<file path="config.mk">
export PLATFORM = asap7
export DESIGN_NAME = piso_shift_165
export DESIGN_NICKNAME = d
export VERILOG_FILES = /design/src/rtl/piso_shift_165.sv
export SDC_FILE = /design/constraint.sdc
export NUM_CORES = 1
export LEC_CHECK = 0
export BUFFER_PORTS_ARGS = -buffer_cell BUFx4_ASAP7_75t_R
export CAP_MARGIN = 10
export CORE_AREA = 3 3 8.5 8.7
export CORNER = TC
export DETAILED_ROUTE_END_ITERATION = 8
export DIE_AREA = 0 0 11.5 11.7
export GPL_TIMING_DRIVEN = 0
export MAX_ROUTING_LAYER = M5
export REMOVE_ABC_BUFFERS = 1
export SKIP_CTS_REPAIR_TIMING = 1
export SLEW_MARGIN = 20
export SYNTH_ARGS = -nofsm -noshare
export SYNTH_HDL_FRONTEND = slang
export SYNTH_SLANG_ARGS = --single-unit
</file>
<file path="constraint.sdc">
# times in ps, capacitances in fF
create_clock -name CLK -period 220 [get_ports CLK]
set_input_delay 0 -clock CLK [delete_from_list [all_inputs] [get_ports CLK]]
set_output_delay 0 -clock CLK [all_outputs]
set_load 5 [all_outputs]
</file>
<file path="src/rtl/piso_shift_165.sv">
// ---------------------------------------------------------------------------
// piso_shift_165
//   Parallel-in, serial-out shift register transmitter (74x165 style).
//   A WIDTH-bit word is captured on LOAD while idle and shifted out one bit
//   per clock. The vacated end of the register is filled from SER so that
//   several stages can be cascaded. INH freezes the shifter, counter and state.
//
// Parameters
//   WIDTH     word length in bits (>= 2)
//   MSB_FIRST 1: D[WIDTH-1] leaves first; 0: D[0] leaves first
//
// Ports
//   CLK    system clock, rising edge
//   RST    asynchronous active-high reset
//   D      parallel data word
//   LOAD   load request, accepted only while idle and not inhibited
//   SER    cascade serial input
//   INH    clock inhibit (holds everything while 1)
//   Q      serial data out (head bit of the register)
//   Q_N    complement of Q
//   READY  1 while idle and able to accept LOAD
//   DONE   one-cycle pulse after the last bit-time of a word
// ---------------------------------------------------------------------------
module piso_shift_165 #(
    parameter int WIDTH     = 8,
    parameter bit MSB_FIRST = 1'b1
) (
    input  logic             CLK,
    input  logic             RST,
    input  logic [WIDTH-1:0] D,
    input  logic             LOAD,
    input  logic             SER,
    input  logic             INH,
    output logic             Q,
    output logic             Q_N,
    output logic             READY,
    output logic             DONE
);

    localparam int CW = (WIDTH > 1) ? $clog2(WIDTH) : 1;

    typedef enum logic {
        IDLE  = 1'b0,
        SHIFT = 1'b1
    } state_t;

    state_t           state;
    logic [WIDTH-1:0] shreg;
    logic [WIDTH-1:0] shifted;
    logic [CW-1:0]    count;
    logic             done_r;

    // Next register contents for one shift toward the Q end, SER entering
    // the far end.
    always_comb begin
        shifted = shreg;
        if (MSB_FIRST) begin
            shifted = {shreg[WIDTH-2:0], SER};
        end else begin
            shifted = {SER, shreg[WIDTH-1:1]};
        end
    end

    always_ff @(posedge CLK or posedge RST) begin
        if (RST) begin
            state  <= IDLE;
            shreg  <= '0;
            count  <= '0;
            done_r <= 1'b0;
        end else begin
            // DONE is a single-cycle pulse even when INH is asserted.
            done_r <= 1'b0;
            case (state)
                IDLE: begin
                    if (LOAD && !INH) begin
                        shreg <= D;
                        count <= CW'(WIDTH - 1);
                        state <= SHIFT;
                    end
                end
                SHIFT: begin
                    // LOAD is deliberately ignored here; it is not queued.
                    if (!INH) begin
                        shreg <= shifted;
                        if (count != '0) begin
                            count <= count - CW'(1);
                        end else begin
                            state  <= IDLE;
                            done_r <= 1'b1;
                        end
                    end
                end
                default: state <= IDLE;
            endcase
        end
    end

    assign Q     = MSB_FIRST ? shreg[WIDTH-1] : shreg[0];
    assign Q_N   = ~Q;
    assign READY = (state == IDLE);
    assign DONE  = done_r;

endmodule

</file>
<file path="asap7_excerpts/config.mk">
# Some lines of asap7/config.mk
# The design's config.mk overrides what is set with ?=.
export DONT_USE_CELLS          = *x1p*_ASAP7* *xp*_ASAP7*
export DONT_USE_CELLS          += SDF* ICG*
export IO_PLACER_H             ?= M4
export IO_PLACER_V             ?= M5
export PLACE_DENSITY ?= 0.60
export MIN_ROUTING_LAYER       ?= M2
export MIN_CLK_ROUTING_LAYER   ?= M4
export MAX_ROUTING_LAYER       ?= M7
</file>
<file path="asap7_excerpts/tech.lef">
# Some lines of asap7/lef/asap7_tech_1x_201209.lef
LAYER M1
  TYPE ROUTING ;
  DIRECTION VERTICAL ;
  PITCH 0.036 ;
  WIDTH 0.018 ;
END M1
LAYER M2
  TYPE ROUTING ;
  DIRECTION HORIZONTAL ;
  WIDTH 0.018 ;
  PITCH 0.045 0.036 ;
END M2
LAYER M3
  TYPE ROUTING ;
  DIRECTION VERTICAL ;
  PITCH 0.036 ;
  WIDTH 0.018 ;
END M3
LAYER M4
  TYPE ROUTING ;
  DIRECTION HORIZONTAL ;
  PITCH 0.048 ;
  WIDTH 0.024 ;
END M4
LAYER M5
  TYPE ROUTING ;
  DIRECTION VERTICAL ;
  PITCH 0.048 ;
  WIDTH 0.024 ;
END M5
LAYER M6
  TYPE ROUTING ;
  DIRECTION HORIZONTAL ;
  PITCH 0.064 ;
  WIDTH 0.032 ;
END M6
LAYER M7
  TYPE ROUTING ;
  DIRECTION VERTICAL ;
  PITCH 0.064 ;
  WIDTH 0.032 ;
  TYPE ROUTING ;
  DIRECTION VERTICAL ;
END M7
# Some lines of asap7/lef/asap7sc7p5t_28_R_1x_220121a.lef
SITE asap7sc7p5t
  CLASS CORE ;
  SIZE 0.054 BY 0.270 ;
END asap7sc7p5t
</file>
<file path="asap7_excerpts/setRC.tcl">
# Some lines of asap7/setRC.tcl
# kohm/um and fF/um, for estimates until the routed wires are extracted.
set_layer_rc -layer M2 -resistance 4.62311E-02 -capacitance 1.84542E-01
set_layer_rc -layer M3 -resistance 3.63251E-02 -capacitance 1.53955E-01
set_layer_rc -layer M4 -resistance 2.03083E-02 -capacitance 1.89434E-01
set_layer_rc -layer M5 -resistance 1.93005E-02 -capacitance 1.71593E-01
set_layer_rc -layer M6 -resistance 1.18619E-02 -capacitance 1.76146E-01
set_layer_rc -layer M7 -resistance 1.25311E-02 -capacitance 1.47030E-01
set_wire_rc -signal -resistance 3.23151E-02 -capacitance 1.73323E-01
set_wire_rc -clock -resistance 5.13971E-02 -capacitance 1.44549E-01
</file>
<file path="asap7_excerpts/cells.lib">
/* An excerpt, not the whole library; the values are those that the flow read. It holds, for a
   selection of cell families, the type with the most total area after synthesis (run 1). Some cells
   of the worst setup path after layout (run 1) are included. Some of that path's arcs have their
   delay table, in full. Further tables are examples, with their first few index points only. Units
   and nominal conditions, the same in each file, are given once. Other cells, attributes and tables
   are omitted. */
/* asap7/lib/NLDM/asap7sc7p5t_AO_RVT_TT_nldm_211120.lib.gz */
library (asap7sc7p5t_AO_RVT_TT_nldm_211120) {
  delay_model : table_lookup;
  capacitive_load_unit (1,ff);
  leakage_power_unit : "1pW";
  time_unit : "1ps";
  voltage_unit : "1V";
  input_threshold_pct_fall : 50;
  input_threshold_pct_rise : 50;
  nom_temperature : 25;
  nom_voltage : 0.7;
  output_threshold_pct_fall : 50;
  output_threshold_pct_rise : 50;
  slew_lower_threshold_pct_fall : 10;
  slew_lower_threshold_pct_rise : 10;
  slew_upper_threshold_pct_fall : 90;
  slew_upper_threshold_pct_rise : 90;
  operating_conditions (PVT_0P7V_25C) {
    process : 1;
    temperature : 25;
    voltage : 0.7;
  }
  cell (AOI22x1_ASAP7_75t_R) {
    area : 0.1458;
    leakage_power () {
      value : 176.342;
    }
    pin (Y) {
      direction : output;
      function : "(!A1 * !B1) + (!A1 * !B2) + (!A2 * !B1) + (!A2 * !B2)";
    }
    pin (A1) {
      direction : input;
      capacitance : 1.07125;
    }
    pin (A2) {
      direction : input;
      capacitance : 1.20547;
    }
    pin (B1) {
      direction : input;
      capacitance : 0.977455;
    }
    pin (B2) {
      direction : input;
      capacitance : 1.12135;
    }
  }
}
/* asap7/lib/NLDM/asap7sc7p5t_INVBUF_RVT_TT_nldm_220122.lib.gz */
library (asap7sc7p5t_INVBUF_RVT_TT_nldm_211120) {
  lu_table_template (delay_template_7x7_x1) {
    variable_1 : input_net_transition;
    variable_2 : total_output_net_capacitance;
  }
  cell (BUFx6f_ASAP7_75t_R) {
    area : 0.1458;
    pin (Y) {
      direction : output;
      function : "A";
      timing () {
        related_pin : "A";
        timing_sense : positive_unate;
        timing_type : combinational;
        cell_rise (delay_template_7x7_x1) {
          index_1 ("5, 10, 20, 40, 80, 160, 320");
          index_2 ("2.88, 5.76, 11.52, 23.04, 46.08, 92.16, 184.32");
          values ( \
            "14.6889, 17.1104, 21.3629, 29.3102, 44.8283, 75.684, 137.297", \
            "16.4199, 18.8364, 23.095, 31.0416, 46.5694, 77.4367, 139.047", \
            "19.7255, 22.1322, 26.3731, 34.3126, 49.7557, 80.5637, 142.182", \
            "24.7103, 27.1907, 31.4782, 39.4574, 54.9336, 85.8037, 147.427", \
            "31.5073, 34.1041, 38.4662, 46.4557, 61.9693, 92.7839, 154.335", \
            "40.4254, 43.3018, 47.886, 55.9021, 71.342, 102.21, 164.215", \
            "51.7087, 55.0676, 60.1395, 68.4044, 83.7605, 114.497, 176.085" \
          );
        }
      }
    }
    pin (A) {
      direction : input;
      capacitance : 1.20287;
    }
  }
  cell (INVx1_ASAP7_75t_R) {
    area : 0.04374;
    leakage_power () {
      value : 51.1588;
    }
    pin (Y) {
      direction : output;
      function : "!A";
    }
    pin (A) {
      direction : input;
      capacitance : 0.619928;
    }
  }
}
/* asap7/lib/NLDM/asap7sc7p5t_OA_RVT_TT_nldm_211120.lib.gz */
library (asap7sc7p5t_OA_RVT_TT_nldm_211120) {
  lu_table_template (delay_template_7x7_x1) {
    variable_1 : input_net_transition;
    variable_2 : total_output_net_capacitance;
  }
  power_lut_template (power_template_7x7_x1) {
    variable_1 : input_transition_time;
    variable_2 : total_output_net_capacitance;
  }
  cell (OA21x2_ASAP7_75t_R) {
    area : 0.10206;
    leakage_power () {
      value : 177.822;
    }
    pin (Y) {
      direction : output;
      function : "(A1 * B) + (A2 * B)";
      timing () {
        related_pin : "A1";
        timing_sense : positive_unate;
        timing_type : combinational;
        cell_fall (delay_template_7x7_x1) {
          index_1 ("5, 10, 20, 40, 80, 160, 320");
          index_2 ("1.44, 2.88, 5.76, 11.52, 23.04, 46.08, 92.16");
          values ( \
            "23.8591, 27.3456, 33.0815, 43.1277, 62.1637, 99.7438, 174.61", \
            "25.1168, 28.5936, 34.3381, 44.4101, 63.4601, 101.034, 175.903", \
            "27.6404, 31.1131, 36.8611, 46.9376, 66.0017, 103.549, 178.44", \
            "32.2388, 35.7356, 41.5246, 51.5884, 70.4543, 108.009, 182.874", \
            "39.1001, 42.8197, 48.804, 59.0562, 78.017, 115.582, 190.418", \
            "49.133, 53.105, 59.41, 69.9982, 89.3092, 126.96, 201.885", \
            "63.2581, 67.6833, 74.4906, 85.5832, 104.962, 142.539, 217.486" \
          );
        }
      }
      internal_power () {
        related_pin : "B";
        when : "(!A1 * A2)";
        rise_power (power_template_7x7_x1) {
          index_1 ("5, 10");
          index_2 ("1.44, 2.88");
          values ( \
            "0.171632, 0.179926", \
            "0.167973, 0.176017" \
          );
        }
      }
    }
    pin (A1) {
      direction : input;
      capacitance : 0.554684;
    }
    pin (A2) {
      direction : input;
      capacitance : 0.584891;
    }
    pin (B) {
      direction : input;
      capacitance : 0.572654;
    }
  }
}
/* asap7/lib/NLDM/asap7sc7p5t_SEQ_RVT_TT_nldm_220123.lib */
library (asap7sc7p5t_SEQ_RVT_TT_nldm_220123) {
  power_lut_template (passive_power_template_7x1) {
    variable_1 : input_transition_time;
  }
  cell (DFFASRHQNx1_ASAP7_75t_R) {
    area : 0.37908;
    leakage_power () {
      value : 288.555;
    }
    pin (QN) {
      direction : output;
      function : "IQN";
    }
    pin (CLK) {
      direction : input;
      capacitance : 0.462899;
      internal_power () {
        when : "(!D * !RESETN * !SETN * !QN)";
        rise_power (passive_power_template_7x1) {
          index_1 ("5, 10, 20");
          values ( \
            "0.267014, 0.264108, 0.259228" \
          );
        }
      }
    }
    pin (D) {
      direction : input;
      capacitance : 0.561679;
    }
    pin (RESETN) {
      direction : input;
      capacitance : 0.73979;
    }
    pin (SETN) {
      direction : input;
      capacitance : 1.07945;
    }
    ff (IQN,IQNN) {
      clear : "!SETN";
      clocked_on : "CLK";
      next_state : "!D";
      preset : "!RESETN";
    }
  }
}
</file>
# Word-level counts from Yosys, hierarchy flattened
# Index checks and enable logic that the tools add are counted.
word_totals:
  reg_bits: 13
  output_inout_bits: 4
  inputBits: 13
  elab_cells: 29
op_classes:
  n_addsub: 1
  muxes: 14
  eq_ne: 3
  reduce_logical: 5
  bitwise_logic: 2
op_table:
  columns: ["op", "n"]
  rows:
  - ["8-bit two-way mux", 2]
  - ["8-bit one-hot mux with 2 select lines", 1]
  - ["3-bit two-way mux", 3]
  - ["1-bit two-way mux", 6]
  - ["3-bit one-hot mux with 2 select lines", 1]
  - ["2-bit by 1-bit inequality test with 1-bit output, second input constant", 2]
  - ["3-bit AND reduction", 1]
  - ["3-bit nonzero test", 1]
  - ["3-bit by 1-bit subtractor with 3-bit output, second input constant", 1]
  - ["2-bit inequality test, second input constant", 1]
  - ["1-bit NOT", 2]
  - ["1-bit one-hot mux with 2 select lines", 1]
  - ["2-bit AND reduction", 1]
  - ["1-bit logical AND", 1]
  - ["1-bit logical NOT", 1]

# Longest topological paths before layout
# Gate-level depths: netlist (run 1).
logic_depth:
  word_depth: 4
  ltp_mapped: 5
  ltp_nobuf: 4

# Worst setup path after synthesis (run 1)
# OpenSTA, ideal clock, no wires.
synth_timing:
  path_type: "register -> register"
  start: "reg state"
  end: "reg shreg[5]"
  setup_slack_ps: 6.2
  t_required_ps: 192.2
  path_stages_with_launch: 6
  arrival_time_ps: 185.9
  synth_period_minus_slack_ps: 213.8
  cell_sequence: "DFFASRHQNx1 -> BUFx12f -> INVx5 -> BUFx6f -> OA21x2 -> OAI22x1"
synth_between:
  elab_chain_cells: 3
synth_lines:
  columns: ["element", "line_no", "source"]
  rows:
  - ["start, declared", "47", "state_t state;"]
  - ["start signal, assigned", "66", "state <= IDLE;"]
  - ["start signal, assigned", "78", "state <= SHIFT;"]
  - ["start signal, assigned", "88", "state <= IDLE;"]
  - ["1-bit NOT", null, null]
  - ["2-bit by 1-bit inequality test with 1-bit output (no source line)", null, null]
  - ["2-bit AND reduction (no source line)", null, null]
  - ["end signal, assigned", "84", "shreg <= shifted;"]
  - ["end, declared", "48", "logic [WIDTH-1:0] shreg;"]
# Several ways; a longest one is shown, not always the timed one.
# A chain may end at the register's enable or synchronous reset.

# Worst setup path after layout (run 1)
# Ends and elaborated chain as after synthesis.

# Cells and area after synthesis (run 1), for the excerpt's cell types
synth_cell_usage:
  columns: ["lib_cell", "n", "total_area_um2"]
  rows:
  - ["DFFASRHQNx1", 13, 4.928]
  - ["OA21x2", 9, 0.919]
  - ["AOI22x1", 5, 0.729]
  - ["INVx1", 11, 0.481]
  - ["BUFx6f", 3, 0.437]
  - ["types not in the excerpt (19)", 31, 3.835]
  - ["total", 72, 11.329]

# Slew, load and delay along the final worst setup path (run 1)
# With extracted wires. A load is pins plus wire; the timer also models wire resistance, so a delay can differ from the table's value at that load.
layout_path_start:
  path_type: "register -> register"
  launch_clk_at_ps: 42.7
layout_path_arcs:
  columns: ["lib_cell", "pins", "edges", "wire_delay_in_ps", "input_slew_ps", "load_cap_fF", "cell_delay_ps"]
  rows:
  - ["DFFASRHQNx1", "CLK to QN", "rise to rise", 0.0, 25.8, 1.26, 61.8]
  - ["BUFx6f", "A to Y", "rise to rise", 0.1, 24.3, 10.82, 25.8]
  - ["INVx5", "A to Y", "rise to fall", 2.9, 23.6, 10.70, 16.2]
  - ["OA21x2", "A1 to Y", "fall to fall", 0.7, 21.6, 2.37, 30.2]
  - ["OAI22x1", "B1 to Y", "fall to rise", 0.2, 14.9, 0.61, 14.3]
  - ["BUFx2", "A to Y", "rise to rise", 0.0, 23.4, 0.65, 21.3]
layout_path_end:
  arrival_time_ps: 216.2
  t_required_ps: 249.9
  setup_slack_ps: 33.8

==> metrics, run 1 <==
run status=finished, final reports clean; clock tree buffer depth=2; CTS tree=done; Crit path arrival time=around 220 ps; largest net degree at the start of global routing=14; Sequential Power Share=between 30% and 40%; clock power share=between 10% and 20%; DRT Wirelength=238 um; initial core utilization=between 30% and 40%; DR iter-0 viols=9; Slew headroom=around two thirds; RSZ-0062 raised after global routing=no; Sink Count=13; critical path peak fanout=13; chip height=11.7 um; Synth Warn #=1; worst ir drop on vdd=11.3 mV; Die W=approximately 12 um; Synth cell types=24; Gate power share=49.2%; LEAKAGE=9.76 nW; cell area power density=about 26000 nW/um2; Avg Vias per Cell=about 5.5; Final Max Tran Viols=0; clock latency on the worst-skew pair=43 ps; num ports=17; Post-DRT Antenna Nets=0; WP buf/inv=3; Largest stage delay, worst path=62 ps; # nets final=119; Die ar.=135 um2; CP Class=reg -> reg; share of layout cells above drive strength 1=44.8%; Req. time, crit path=~250 ps; top cell type's share of synthesized area=43.5%; Synth area leaders=DFFASRHQNx1 44%, OA21x2 8.1%, OA22x2 7.7%; Avg Cell Area, Syn=0.157 um2; worst-path cell chain=BUFx6f, INVx5, OA21x2, OAI22x1, BUFx2; CTS H-Tree Depth=1; Finished Core Util=49.9%; library cell with the largest summed area after synthesis=DFFASRHQNx1; MaxCap Viol Count=0; Synth Instances=72; final setup vio count=0; pre-CTS WS=-0.00162 ps; sequential area share after synthesis=43.5%; Std-Cell Core Area=29.5 um2; final cycle utilization of the critical path=approximately 85%; Top delay family on crit path=buffers and inverters; Setup crit start kind=flop; Final min period=186 ps; GRT Overall Usage=2.82%; Remaining DRCs=0; Sw Pwr=roughly 0.00015 W; fin worst setup slack=between 30 and 40 ps; wire length on M4=15 um; most numerous cell in the Yosys netlist=DFFASRHQNx1; vias in the first global route=730; Num CTS Buffers=3; M2 WL=92 um; Worst Tran Pin Value=around 110 ps; total gr overflow=0; Top FF cell, synth=DFFASRHQNx1; Fin Clk Skew=3.28 ps; Area Overhead vs Synth=29.6%; port bufs=16; DR pass1 iterations=2; P_int=0.000234 W; critical path's slowest cell=DFFASRHQNx1; #FFs+latches synth=13; first-pass GRT wire length=about 360 um; asr flop ratio synth=100%; fmax=between 5000 and 6000 MHz; Worst-path clk slew=26 ps; DR WL M3=102 um; ANT cells=0; via count=between 700 and 800; routed length per instance=1.64 um; synthesized area=11.3 um2; Sw Share=between 30% and 40%; Final HPWL DP=between 150 and 200 um; FP Rows=20; Commonest cells post-synth=13 x DFFASRHQNx1, 11 x INVx1, 9 x OA21x2; CTS root buffer=BUFx2; Worst Setup End Kind=flop; HP Class=in -> async; Hold Violations, Final=0; RePlAce Congestion=0.441
==> power by group through the flow <==
| stage | clock [W] | combinational [W] | sequential [W] |
|---|---|---|---|
| finish | 0.0000423 | 0.000190 | 0.000154 |
| global route | 0.0000450 | 0.000201 | 0.000157 |
| CTS | 0.0000422 | 0.000171 | 0.000166 |
| detailed placement | 0 | 0.000170 | 0.000168 |
| global placement | 0 | 0.000170 | 0.000167 |
| floorplan | 0 | 0.000126 | 0.000172 |
==> kinds of logic after synthesis <==
family	Yosys count	synth area share, %
buf+inv	17	12.1
other cells	1	0.386
compound gates	30	32.8
simple gates	11	11.2
flops	13	43.5
==> registers in the layout (all words and copies together), names as in the netlist <==
name   count
DONE       1
count      3
state      1
shreg      8
==> cell usage in the layout, fill, tap and decap left out <==
cell type	Yosys	final
OA22x2	6	6
AND3x1	2	2
NAND2x2	1	1
BUFx6f	3	1
BUFx4	0	16
OAI21x1	1	1
AND3x2	1	1
OA21x2	9	9
AO21x1	2	2
DFFASRHQNx1	13	13
AND4x2	1	1
BUFx2	0	8
OR3x1	2	2
INVx5	1	1
AND5x1	1	1
OAI22x1	2	2
AOI21x1	4	4
NOR2x2	1	1
INVx4	1	1
AO221x1	1	1
INVx1	11	11
AND3x4	1	1
AOI22x1	5	5
NAND2x1	1	1
TIEHIx1	1	13
==> worst reg2reg max path: cells and delay by family (launching register included) <==
kind	cells	stage delay (ps)
buffers and inverters	3	66
AO/OA/AOI/OAI	2	45
flip-flops	1	62
==> per-layer routing <==
layer / part of all wire (%) / track usage [%]
M2: 39 / 4.47
M3: 43 / 3.41
M4: 6.3 / 0.611
M5: 12 / 2.33
M6: 0 / -
M7: 0 / -
==> cell type report <==
cell class / instances / area (um2)
well taps: 40 / 1.17
clock buffers: 4 / 0.292
tie cells: 13 / 0.569
fillers: 179 / 14.8
inverters: 13 / 0.671
multi-input cells: 41 / 4.99
flip-flops and latches: 13 / 4.93
repair buffers: 21 / 2.07
==> path summary, 6_finish.rpt <==
path	start	to	slack [ps]	cells past startpoint
setup / recovery	state$_DFF_PP0_	shreg[5]$_DFFE_PP0P_	34	5
hold / removal	RST	state$_DFF_PP0_	2	3
setup reg to reg	state$_DFF_PP0_	shreg[5]$_DFFE_PP0P_	34	5
hold reg to reg	shreg[6]$_DFFE_PP0P_	shreg[6]$_DFFE_PP0P_	59	1
max in group asynchronous	RST	shreg[6]$_DFFE_PP0P_	192	3
min in group CLK	LOAD	shreg[6]$_DFFE_PP0P_	5	3
==> through the flow <==
step	hold slack, ps	total power (W)	std cells	area, um2	setup TNS (ps)
5_1_grt	5.01	0.000403	145	14.7	0
3_5_place_dp	34.8	0.000338	136	14.0	-0.00162
4_1_cts	-16.3	0.000379	140	14.2	-1.96
6_report	2.16	0.000387	145	14.7	0
2_1_floorplan	-4.88	0.000298	80	11.2	-3.67
3_3_place_gp	35.1	0.000337	136	14.0	0
No activity file was read; power rests on OpenSTA's default activity.
==> run 2: changes to the inputs <==
- clock period: 220 -> 150 ps (I/O delays scaled with it)
==> run 2 against run 1 <==
Compared with the run above:
- the run now ends with negative setup slack unresolved
- global-route usage unchanged
- total power up 59%
- register-to-register slack worse by 64 ps
- sequential power up 47%
- flip-flop and latch count unchanged
- setup slack worse by 64 ps
- combinational power up 72%
- clock power up 46%
- clock skew down 0.21 ps
- cell area up 4.8%
- wire length up 3.4%
- first-iteration DRC count down 44%
==> metrics, run 2 (synthesis gave the netlist of run 1 again) <==
pre-CTS WS=-70.0 ps (-70.0 ps); RePlAce Congestion=0.441 (unchanged); CP Class=reg -> reg; Fin Clk Skew=3.07 ps (-0.209 ps); via count=831 (+4.5%); Remaining DRCs=0 (unchanged); largest net degree at the start of global routing=14 (unchanged); final setup vio count=15 (+15); # nets final=126 (+5.9%); Sw Pwr=0.000237 W (+55%); Final HPWL DP=181 um (unchanged); HP Class=in -> async; Area Overhead vs Synth=35.8%; first-pass GRT wire length=362 um (unchanged); critical path peak fanout=8 (-5); max reg flops=8 (unchanged); ANT cells=0 (unchanged); Pwr Total=0.000614 W (+59%); P_int=0.000377 W (+61%); DR pass1 iterations=4 (+2); LEAKAGE=10.8 nW (+11%); RSZ-0062 raised after global routing=yes; area occupied by multi-input gates=4.99 um2 (unchanged); Slew headroom=65.0% (-0.47 points); FF+latch area=4.93 um2 (unchanged); Largest regs=shreg x8, count x3; Final min period=180 ps (-6.42 ps); DR iter-0 viols=5 (-4); largest register by flop count=shreg; Sw Share=38.6% (-0.86 points); WHS=2.48 ps (+0.325 ps); Gate power share=53.0% (+3.8 points); Hold Violations, Final=0 (unchanged); cell area power density=39900 nW/um2 (+51%); DRT Wirelength=246 um (+3.4%); CTS root buffer=BUFx2; Req. time, crit path=175 ps (-75 ps); Die ar.=135 um2 (unchanged); chip height=11.7 um (unchanged); share of layout cells above drive strength 1=48.2% (+3.5 points); routed length per instance=1.62 um (-1.4%); fin worst setup slack=-29.8 ps (-63.6 ps); Finished Core Util=52.2% (+2.4 points); Worst Tran Pin Value=112 ps (+1.51 ps); commonest cells after routing, fill and taps aside=14 x BUFx4, 13 x DFFASRHQNx1, 13 x TIEHIx1; Num CTS Buffers=3 (unchanged); vias in the first global route=730 (unchanged); clock latency on the worst-skew pair=42 ps (about the same); Post-DRT Antenna Nets=0 (unchanged); setup TNS=-334 ps (-334 ps); initial core utilization=38.5% (unchanged); Setup crit start kind=flop; MaxCap Viol Count=0 (unchanged); Worst Setup End Kind=flop; final cycle utilization of the critical path=120% (+35 points); total gr overflow=0 (unchanged); port bufs=16 (unchanged); failing checks=negative setup slack; FP Rows=20 (unchanged); Sink Count=13 (unchanged); CTS tree=done; Crit path arrival time=205 ps (-11 ps); fmax=5560 MHz (+3.6%); Die W=11.5 um (unchanged); Sequential Power Share=36.9% (-3.0 points); clock tree buffer depth=2 (unchanged); run status=finished with violations; GRT Overall Usage=2.82% (unchanged); CTS H-Tree Depth=1 (unchanged); commonest non-fill, non-tap cell in the layout=BUFx4; Worst-path clk slew=26 ps (about the same); Final Max Tran Viols=0 (unchanged); Std-Cell Core Area=29.5 um2 (unchanged); Avg Vias per Cell=5.47 (-0.29%); num ports=17 (unchanged); clock power share=10.1% (-0.8 points); worst ir drop on vdd=18.3 mV (+61%); fill count=178 (-0.56%)
run 2: metal layers:
metal | track usage [%] | wire length [um]
M7 | - | 0
M6 | - | 0
M5 | 2.33 | 29
M4 | 0.611 | 16
M3 | 3.41 | 104
M2 | 4.47 | 95
run 2: layout make-up:
| type | count | area share (%) |
|---|---|---|
| tie | 13 | 3.70 |
| tap | 40 | 7.58 |
| sequential | 13 | 32.0 |
| inverter | 13 | 4.64 |
| timing repair buffer | 28 | 17.7 |
| clock buffer | 4 | 1.90 |
| multi-input combinational | 41 | 32.4 |
run 2: path summary, 6_finish.rpt:
path                            depth (start not counted)                    to  slack, ps                 start
worst max-delay path                                    4  count[0]$_DFFE_PP0P_        -30       state$_DFF_PP0_
worst min-delay path                                    3        DONE$_DFF_PP0_          2                   RST
worst max register to register                          4  count[0]$_DFFE_PP0P_        -30       state$_DFF_PP0_
worst min register to register                          1  shreg[5]$_DFFE_PP0P_         57  shreg[5]$_DFFE_PP0P_
max in group asynchronous                               3  shreg[1]$_DFFE_PP0P_        122                   RST
min in group CLK                                        3  shreg[5]$_DFFE_PP0P_          4                  LOAD
run 2: worst max-delay path, stage by stage, from the launching register on:
cell and delay [ps]:
DFFASRHQNx1 68, BUFx6f 29, INVx8 11, AND4x2 31, AO221x1 21
run 2: through the flow:
| stage | area, um2 | cells |
|---|---|---|
| after floorplan | 11.2 | 80 |
| final | 15.4 | 152 |
| after global routing | 15.4 | 152 |
| after detailed placement | 14.0 | 136 |
| after global placement | 14.0 | 136 |
| after CTS | 14.2 | 140 |
run 2: power groups by stage:
stage | Sequential, W | Combinational [W] | Clock, W
2_1_floorplan | 0.000252 | 0.000185 | 0
3_3_place_gp | 0.000245 | 0.000249 | 0
3_5_place_dp | 0.000246 | 0.000250 | 0
4_1_cts | 0.000243 | 0.000251 | 0.0000619
5_1_grt | 0.000232 | 0.000340 | 0.0000658
6_report | 0.000227 | 0.000326 | 0.0000618
==> run 3: changes to the inputs <==
- CORE_AREA: 3 3 8.5 8.7 -> 1 1 6.5 6.7
- DIE_AREA: 0 0 11.5 11.7 -> 0 0 7.5 7.7
- RECOVER_POWER: default -> 25
==> run 3 against run 2 <==
Compared with the run above:
- worst hold slack got worse by 1.1 ps
- first-iteration DRC count grew to 7.0 times the previous value
- sequential power about the same
- flip-flop and latch count unchanged
- total power increased by 4.4%
- die area decreased by 57%
- core utilization rose by 1.0 points
- clock skew is 0.18 ps higher
- setup slack gained 4.0 ps
- fmax up 2.3%
- the flow still finishes with violations (negative setup slack)
- sequential share of layout area down 0.63 points
==> metrics, run 3 (synthesis gave the netlist of run 1 again) <==
worst reg-to-reg setup slack=-26 ps (+4 ps); largest register by flop count=shreg; CP Class=reg -> reg; WP buf/inv=2 (unchanged); Post-Layout Cell Count=154 (+1.3%); # nets final=128 (+1.6%); HP Class=in -> reg; MaxCap Viol Count=0 (unchanged); Hold Violations, Final=0 (unchanged); clock latency on the worst-skew pair=42 ps (about the same); GRT Overall Usage=6.31% (+3.5 points); Hold Path Origin=INH; Worst R2R Path Depth=4 (unchanged); commonest non-fill, non-tap cell in the layout=BUFx4; DR pass1 iterations=3 (-1); first-pass GRT wire length=350 um (-3.3%); Largest stage delay, worst path=63 ps (-5 ps); cell area power density=40900 nW/um2 (+2.3%); Post-DRT Antenna Nets=0 (unchanged); Final HPWL DP=151 um (-17%); final setup vio count=15 (unchanged); Final min period=176 ps (-3.99 ps); RSZ-0062 raised after global routing=yes; Worst-path clk slew=26 ps (about the same); Die W=7.50 um (-35%); DR iter-0 viols=35 (+30); Worst Tran Pin Value=113 ps (+0.817 ps); run status=finished with violations; max reg flops=8 (unchanged); routed length per instance=1.42 um (-12%); chip height=7.70 um (-34%); Slew headroom=64.7% (-0.26 points); Reg-to-Reg End=count[1]$_DFFE_PP0P_; hold path depth=3; CP Depth=4 (unchanged); worst-path cell chain=BUFx6f, INVx8, AND5x1, OR3x1; failing checks=negative setup slack; Worst Setup End Kind=flop; clock tree buffer depth=2 (unchanged); initial core utilization=38.5% (unchanged); Area Overhead vs Synth=38.5%; LEAKAGE=11.4 nW (+5.1%); Std-Cell Core Area=29.5 um2 (unchanged); Worst R2R Start=state$_DFF_PP0_; Sink Count=13 (unchanged); setup TNS=-285 ps (+49.1 ps); num ports=17 (unchanged); pre-CTS WS=-69.1 ps (+0.870 ps); DRT Wirelength=219 um (-11%); CTS H-Tree Depth=1 (unchanged); commonest cells after routing, fill and taps aside=14 x BUFx4, 13 x DFFASRHQNx1, 13 x TIEHIx1; Req. time, crit path=178 ps (+3 ps); Inst Count DP=136 (unchanged); fin worst setup slack=-25.8 ps (+3.99 ps); via count=810 (-2.5%); Crit path arrival time=204 ps (about the same); largest net degree at the start of global routing=14 (unchanged); Top delay family on crit path=flip-flops; critical path's slowest cell=DFFASRHQNx1; Remaining DRCs=0 (unchanged); Avg Vias per Cell=5.26 (-3.8%); port bufs=16 (unchanged); Num CTS Buffers=3 (unchanged); worst ir drop on vdd=16.9 mV (-7.6%); final cycle utilization of the critical path=117% (-2.7 points); CTS tree=done; Fin Clk Skew=3.25 ps (+0.181 ps); Largest regs=shreg x8, count x3; total gr overflow=0 (unchanged); Final Max Tran Viols=0 (unchanged); fmax=5690 MHz (+2.3%); ANT cells=0 (unchanged); CTS root buffer=BUFx2; Hold Path End=shreg[5]$_DFFE_PP0P_; fill count=172 (-3.4%); FP Rows=20 (unchanged); Setup crit start kind=flop; critical path peak fanout=11 (+3); share of layout cells above drive strength 1=50.0% (+1.8 points); Die ar.=57.8 um2 (-57%); vias in the first global route=776 (+6.3%); RePlAce Congestion=0.479 (+8.7%)
-- run 3: power by group --
group          internal, W  leakage, nW  switching (W)  total [W]
Sequential        0.000173         2.36      0.0000514   0.000225
Clock            0.0000271        0.273      0.0000345  0.0000616
Combinational     0.000199         8.75       0.000157   0.000355
Total             0.000399         11.4       0.000242   0.000641
-- run 3: per-layer routing --
layer  vias up  global-route usage (%)  wire length [um]
M1         324                       -                 -
M2         439                    10.1                91
M3          35                    9.52               105
M4          12                    1.34                11
M5           0                    2.89                10
M6           0                       -                 0
M7           -                       -                 0
-- run 3: worst reg2reg max path, stage delays in order (launching register included) --
cell         delay (ps)
DFFASRHQNx1          63
BUFx6f               28
INVx8                15
AND5x1               38
OR3x1                18
-- run 3: layout make-up --
class / instances / area (um2) / share of cell area (%)
well taps: 40 / 1.17 / 7.43
flip-flops and latches: 13 / 4.93 / 31.4
clock buffers: 4 / 0.292 / 1.86
inverters: 13 / 0.729 / 4.65
repair buffers: 30 / 3.02 / 19.2
tie cells: 13 / 0.569 / 3.62
multi-input cells: 41 / 4.99 / 31.8
-- run 3: worst max path at each step --
| stage | startpoint | endpoint |
|---|---|---|
| after floorplan | state$_DFF_PP0_ | count[0]$_DFFE_PP0P_ |
| after global placement | state$_DFF_PP0_ | count[0]$_DFFE_PP0P_ |
| after detailed placement | state$_DFF_PP0_ | count[0]$_DFFE_PP0P_ |
| after CTS | state$_DFF_PP0_ | count[0]$_DFFE_PP0P_ |
| after global routing | state$_DFF_PP0_ | count[1]$_DFFE_PP0P_ |
| final | state$_DFF_PP0_ | count[1]$_DFFE_PP0P_ |
-- run 3: through the flow --
step	power, W	hold slack (ps)	cell area, um2	utilization (%)
floorplan	0.000436	-4.88	11.2	-
global placement	0.000491	34.5	14.0	47.4
detailed placement	0.000495	34.3	14.0	47.4
CTS	0.000555	-15.9	14.2	48.4
global route	0.000664	1.39	15.7	53.3
finish	0.000641	1.41	15.7	53.3
